===== src/rtl/nmr_rxwin_pkg.sv =====
// Shared constants for the multi-channel RX/duplexer window generator.
// Channel states are one-hot so each state is a single flop.
package nmr_rxwin_pkg;

    localparam logic [4:0] S_IDLE   = 5'b00001;
    localparam logic [4:0] S_DELAY  = 5'b00010;
    localparam logic [4:0] S_ARMED  = 5'b00100;
    localparam logic [4:0] S_ACTIVE = 5'b01000;
    localparam logic [4:0] S_FIXED  = 5'b10000;

    localparam logic MODE_FOLLOW = 1'b0;
    localparam logic MODE_FIXED  = 1'b1;

endpackage


===== src/rtl/nmr_rxwin_chan.sv =====
// One window channel: shadow registers, delay/length counter and state machine.
// The pulse and the gate rise together when the delay expires.
module nmr_rxwin_chan
    import nmr_rxwin_pkg::*;
#(
    parameter int DW = 32
) (
    input  logic          clk_i,
    input  logic          rst_i,
    input  logic          trg_i,
    input  logic          acq_en_i,
    input  logic          ch_en_i,
    input  logic          mode_i,
    input  logic [DW-1:0] delay_i,
    input  logic [DW-1:0] len_i,
    output logic          pulse_o,
    output logic          dly_o,
    output logic          busy_o
);

    localparam logic [DW-1:0] ONE = DW'(1);

    logic [4:0]    state_q, state_d;
    logic [DW-1:0] cnt_q, cnt_d;
    logic [DW-1:0] len_q, len_d;
    logic          mode_q, mode_d;
    logic          pulse_q, pulse_d;
    logic          dly_q, dly_d;
    logic          expire;
    logic [DW-1:0] delay_sat, len_sat;

    assign delay_sat = (delay_i == '0) ? ONE : delay_i;
    assign len_sat   = (len_i == '0) ? ONE : len_i;

    // The trigger edge itself counts as the first delay cycle, so DELAY is loaded with D-1.
    always_comb begin
        state_d = state_q;
        cnt_d   = cnt_q;
        len_d   = len_q;
        mode_d  = mode_q;
        pulse_d = 1'b0;
        dly_d   = dly_q;
        expire  = 1'b0;
        case (state_q)
            S_IDLE: begin
                if (trg_i && ch_en_i) begin
                    len_d  = len_sat;
                    mode_d = mode_i;
                    if (delay_sat == ONE) begin
                        expire = 1'b1;
                    end else begin
                        cnt_d   = delay_sat - ONE;
                        state_d = S_DELAY;
                    end
                end
            end
            S_DELAY: begin
                if (cnt_q <= ONE) expire = 1'b1;
                else              cnt_d  = cnt_q - ONE;
            end
            S_ARMED: begin
                if (acq_en_i) state_d = S_ACTIVE;
            end
            S_ACTIVE: begin
                if (!acq_en_i) begin
                    dly_d   = 1'b0;
                    state_d = S_IDLE;
                end
            end
            S_FIXED: begin
                if (cnt_q <= ONE) begin
                    dly_d   = 1'b0;
                    state_d = S_IDLE;
                end else begin
                    cnt_d = cnt_q - ONE;
                end
            end
            default: begin
                dly_d   = 1'b0;
                state_d = S_IDLE;
            end
        endcase
        if (expire) begin
            pulse_d = 1'b1;
            dly_d   = 1'b1;
            if (mode_d == MODE_FOLLOW) begin
                state_d = acq_en_i ? S_ACTIVE : S_ARMED;
            end else begin
                state_d = S_FIXED;
                cnt_d   = len_d;
            end
        end
    end

    always_ff @(posedge clk_i or posedge rst_i) begin
        if (rst_i) begin
            state_q <= S_IDLE;
            cnt_q   <= '0;
            len_q   <= ONE;
            mode_q  <= MODE_FOLLOW;
            pulse_q <= 1'b0;
            dly_q   <= 1'b0;
        end else begin
            state_q <= state_d;
            cnt_q   <= cnt_d;
            len_q   <= len_d;
            mode_q  <= mode_d;
            pulse_q <= pulse_d;
            dly_q   <= dly_d;
        end
    end

    assign pulse_o = pulse_q;
    assign dly_o   = dly_q;
    assign busy_o  = (state_q != S_IDLE);

endmodule


===== src/rtl/nmr_rxwin_gen_mc.sv =====
// Multi-channel RX/duplexer window generator: synchronised ACQ_WND edge fans out
// to NUM_CH delayed pulse/gate channels with sticky missed-trigger flags.
module nmr_rxwin_gen_mc
    import nmr_rxwin_pkg::*;
#(
    parameter int NUM_CH      = 4,
    parameter int DW          = 32,
    parameter int SYNC_STAGES = 2
) (
    input  logic                 ADC_CLK,
    input  logic                 RESET,
    input  logic                 ACQ_WND,
    input  logic                 ACQ_EN,
    input  logic [NUM_CH*DW-1:0] RX_DELAY,
    input  logic [NUM_CH*DW-1:0] RX_LEN,
    input  logic [NUM_CH-1:0]    MODE,
    input  logic [NUM_CH-1:0]    CH_EN,
    input  logic                 CLR_MISSED,
    output logic [NUM_CH-1:0]    ACQ_WND_PULSED,
    output logic [NUM_CH-1:0]    ACQ_WND_DLY,
    output logic [NUM_CH-1:0]    MISSED_TRIG,
    output logic                 BUSY
);

    logic [SYNC_STAGES-1:0] sync_q;
    logic                   edge_q;
    logic                   trg_q;
    logic [NUM_CH-1:0]      missed_q, missed_d;
    logic [NUM_CH-1:0]      chan_busy;

    // A miss is judged against the pre-edge channel state, and a new miss beats the clear.
    assign missed_d = ({NUM_CH{trg_q}} & chan_busy) | (missed_q & ~{NUM_CH{CLR_MISSED}});

    always_ff @(posedge ADC_CLK or posedge RESET) begin
        if (RESET) begin
            sync_q   <= '0;
            edge_q   <= 1'b0;
            trg_q    <= 1'b0;
            missed_q <= '0;
        end else begin
            sync_q   <= {sync_q[SYNC_STAGES-2:0], ACQ_WND};
            edge_q   <= sync_q[SYNC_STAGES-1];
            trg_q    <= sync_q[SYNC_STAGES-1] & ~edge_q;
            missed_q <= missed_d;
        end
    end

    generate
        for (genvar gi = 0; gi < NUM_CH; gi++) begin : g_ch
            nmr_rxwin_chan #(.DW(DW)) u_chan (
                .clk_i    (ADC_CLK),
                .rst_i    (RESET),
                .trg_i    (trg_q),
                .acq_en_i (ACQ_EN),
                .ch_en_i  (CH_EN[gi]),
                .mode_i   (MODE[gi]),
                .delay_i  (RX_DELAY[gi*DW +: DW]),
                .len_i    (RX_LEN[gi*DW +: DW]),
                .pulse_o  (ACQ_WND_PULSED[gi]),
                .dly_o    (ACQ_WND_DLY[gi]),
                .busy_o   (chan_busy[gi])
            );
        end
    endgenerate

    assign MISSED_TRIG = missed_q;
    assign BUSY        = |chan_busy;

endmodule

===== config.mk =====
export PLATFORM = ihp-sg13g2
export DESIGN_NAME = nmr_rxwin_gen_mc
export DESIGN_NICKNAME = d
export VERILOG_FILES = /design/src/rtl/nmr_rxwin_pkg.sv /design/src/rtl/nmr_rxwin_chan.sv /design/src/rtl/nmr_rxwin_gen_mc.sv
export SDC_FILE = /design/constraint.sdc
export NUM_CORES = 1
export LEC_CHECK = 0
export BUFFER_PORTS_ARGS = -buffer_cell sg13g2_buf_2
export CORE_MARGIN = 20
export CORE_UTILIZATION = 55
export CTS_CLUSTER_DIAMETER = 150
export DETAILED_ROUTE_END_ITERATION = 8
export MAX_ROUTING_LAYER = Metal4
export PLACE_DENSITY_LB_ADDON = 0.15
export SLEW_MARGIN = 10
export SYNTH_ARGS = -nofsm -noshare
export SYNTH_HDL_FRONTEND = slang
export SYNTH_SLANG_ARGS = --single-unit

===== constraint.sdc =====
create_clock -name ADC_CLK -period 6.05 [get_ports ADC_CLK]
set_input_delay 0.3025 -clock ADC_CLK [delete_from_list [all_inputs] [get_ports ADC_CLK]]
set_output_delay 0.3025 -clock ADC_CLK [all_outputs]
set_load 0.02 [all_outputs]

==> metrics list <==
- The flow ran to the end, and the final reports show no timing, DRC or antenna violations.
- Clock Skew: approximately 0.013 ns
- Global-route wire length before repair: 121000 um
* Most used cell, CP: sg13g2_buf_1
* Class of the most critical setup path: flip-flop to flip-flop
* Final critical-path share of the clock period: about 40%
- After detailed routing, the average wire length per cell comes to roughly 32 um.
- After clock tree synthesis, the clock-pin slew on the worst setup and hold paths is roughly 0.030 ns.
* Clock tree buffer depth: 3
- Clock tree from TritonCTS: done
* Setup repair after global routing missed its margin: no
- Post-CTS Hold Buffers: 0
- Setup violations remaining at the end of the flow were counted as 0.
- Hold Path Class: input port to flip-flop
- In this run the remaining antenna-violating nets after routing total 0.
- The first detailed-routing pass took 5 iterations.
* Largest stage delay on the critical path: 0.37 ns
* Highest-count cells in the layout ignoring fill and taps: sg13g2_dfrbpq_1 (296), sg13g2_buf_2 (281), sg13g2_nor2_1 (235)
- The critical path starts at g_ch[0].u_chan.cnt_q[10].
- Insertion delay to the later sink of the worst-skew pair: just over 0.3 ns
- Layout-stage area growth over the synthesis result: 7.59%
- Sequential share of the synthesized area: a little over 40%
* Reg-to-reg endpoint: g_ch[0].u_chan.cnt_q[29]
- Floorplan die area: 86500 um2
- The H-tree was split into 3 levels.
- Worst endpoint required time: between 6 and 7 ns
* Critical Path AT: approximately 2.6 ns
- LEAKAGE: 1780 nW
- Maximum number of pins on one net before global-route repair: 9
* Core utilization of the finished layout: between 60% and 70%
- Worst slew pin tran: between 0.5 and 0.6 ns
* Worst Slack Setup Final: 3.68 ns
- Worst setup path endpoint: g_ch[0].u_chan.cnt_q[29]
* Relative slew slack: 76.7%
- After synthesis, the cell types taking the most area are sg13g2_dfrbpq_1 (41%), sg13g2_mux2_1 (7.6%), sg13g2_a21oi_1 (4.9%), sg13g2_nor2_1 (4.8%), sg13g2_o21ai_1 (4.4%).
- DRC Markers: 0
* Total number of clock tree sinks: approximately 300
- Synthesis produced 2279 cells.
* Setup Buffers After CTS: 0
* Top-level I/O count: around 280
* Vias after detailed routing: 17400
- Category of the worst setup path capture point: flip-flop
- Post-synthesis net count: 2548
- Walking the worst path, the cells encountered are or4_1, nor3_2, nand4_1, nand2_1, buf_1, buf_1, buf_1, o21ai_1, a221oi_1, a21oi_1.
* Summed negative setup slack over all endpoints: 0 ns
- Maximum Capacitance Violations: 0
* Total power: 7.31 mW
- At the placement stage, the worst setup path has a slack of 3.56 ns.
- Count of different cell masters after synthesis: 35
- Total number of tap cells: 0
* Cell area after technology mapping: roughly 36000 um2
- Worst r2r src: g_ch[0].u_chan.cnt_q[10]
- For this run, the post-layout net count is 2742.
* Port Buf Inserts: 281
- Top-area cell type share of the netlist area: roughly two fifths
* Min Tclk post-route: approximately 2.4 ns
* Placeable core area: 63300 um2
* Register bit total from synthesis: 296
- Final hold viol count: 0
- Number of vias per cell: 7.04
* Antenna cells: 0
* Worst-path maximum fanout: 8
* Post-cts gate resize count: 0
* Worst-case vdd ir drop: between 0.004 and 0.005 V
- The biggest area contributor in the post-synthesis netlist is sg13g2_dfrbpq_1.
- Along the worst hold path, the cell count comes to 1.
- The worst setup path is launched from a flip-flop.
- Routability-driven placement congestion ratio: 0.708
- Pwr dens: about 190 nW/um2
- Clock tree synthesis inserted a total of 46 buffers.
- Cell with the largest stage delay on the worst path: sg13g2_nand4_1
* Chip height: between 200 and 300 um
* Cells on worst reg2reg path: 10
- Setup slack on the worst reg-to-reg path comes out at 3.68 ns.
* Overall die width: ~290 um
- Averaged over all synthesized cells, the footprint is approximately 16 um2.
- Initial antenna violation count: 0
- Share of cells above drive strength 1: 15.2%
- The floorplan has 66 rows.
- Grt ovf: 0
- The max-slew violation count was 0.
- Total routed wirelength: between 70000 and 80000 um
- In the global route stage, overall resource usage came out at between 10% and 20%.
- The number of global-route vias before repair is between 15000 and 20000.
- CTS placed an instance of sg13g2_buf_8 at the clock tree root.
- Based on the critical path, the design can be clocked at up to around 420 MHz.
- Leaving out fill and tap cells, the most frequent cell in the layout is sg13g2_dfrbpq_1.
- The number of max-fanout violations in the final report came to 0.
- Synth warn: 1
* Effective utilization at floorplan: approximately 56%
- The first routing iteration left 967 violations.
- Detailed placer's ending HPWL: around 64000 um
==> area by class of cell <==
class,count,area (um2)
clock buffers,49,2030
fillers,3359,25100
repair buffers,447,3750
inverters,60,327
flip-flops and latches,296,14500
multi-input cells,1622,17600
==> through the flow <==
stage	cell area [um2]	hold slack, ns	cells
floorplan	35500	0.184	2279
global placement	36200	0.192	2425
detailed placement	36200	0.190	2425
CTS	38200	0.0718	2474
global route	38200	0.0665	2474
finish	38200	0.107	2474
==> worst min-delay path by stage <==
stage | slack (ns) | to | startpoint
floorplan | 0.18 | sync_q[1] | sync_q[0]
global placement | 0.19 | sync_q[1] | sync_q[0]
detailed placement | 0.19 | sync_q[1] | sync_q[0]
CTS | 0.07 | sync_q[0] | ACQ_WND
global route | 0.07 | sync_q[0] | ACQ_WND
finish | 0.11 | sync_q[0] | ACQ_WND
==> sequential cells by signal, indices dropped and copies added (netlist names) <==
signal and cells:
g_ch.u_chan.cnt_q 128, g_ch.u_chan.len_q 128, g_ch.u_chan.state_q 20, trg_q 1, g_ch.u_chan.mode_q 4, g_ch.u_chan.pulse_o 4, g_ch.u_chan.dly_o 4, MISSED_TRIG 4
edge_q 1, sync_q 2
==> layer usage <==
layer	track usage, %	routed length [um]	vias to the layer above
Metal1	-	-	8683
Metal2	28.1	40200	8310
Metal3	19.1	36200	425
Metal4	0.314	2640	0
Metal5	-	0	-
==> worst max-delay path, delay by kind of cell (launching register included) <==
kind | cells | cell delay, ns
simple gates | 4 | 1.10
buf+inv | 3 | 0.60
compound gates | 3 | 0.36
flops | 1 | 0.19
==> logic make-up after synthesis <==
group	after synthesis	synth area share (%)
compound gates	512	14.7
xor+xnor	76	3.11
buf+inv	361	9.61
flops	296	40.8
mux	148	7.56
simple gates	886	24.1
==> Yosys cell counts <==
cell type	instances
sg13g2_or4_1	41
sg13g2_a221oi_1	71
sg13g2_inv_1	60
sg13g2_nand2_2	4
sg13g2_mux2_1	148
sg13g2_a21oi_2	3
sg13g2_nor2b_1	27
sg13g2_and2_1	35
sg13g2_nor2_1	235
sg13g2_o21ai_1	171
sg13g2_nor3_1	91
sg13g2_and4_1	11
sg13g2_nor3_2	8
sg13g2_nand4_1	46
sg13g2_buf_8	16
sg13g2_nand2_1	90
sg13g2_and3_1	15
sg13g2_buf_1	134
sg13g2_or2_1	34
sg13g2_buf_2	95
sg13g2_a21oi_1	193
sg13g2_nor4_2	27
sg13g2_a22oi_1	43
sg13g2_nand3_1	56
sg13g2_or3_1	26
sg13g2_a21o_1	31
sg13g2_nand2b_1	40
sg13g2_xnor2_1	21
sg13g2_buf_16	2
sg13g2_xor2_1	55
sg13g2_nor4_1	85
sg13g2_dfrbpq_1	296
sg13g2_buf_4	54
sg13g2_nor2_2	4
sg13g2_nand3b_1	11
==> power by group <==
part | internal [mW] | switching (mW) | total, mW
Clock | 1.07 | 0.577 | 1.64
Combinational | 0.718 | 0.789 | 1.51
Sequential | 3.82 | 0.338 | 4.16
Total | 5.60 | 1.70 | 7.31
Note: power is estimated with default switching activity, not from simulation.
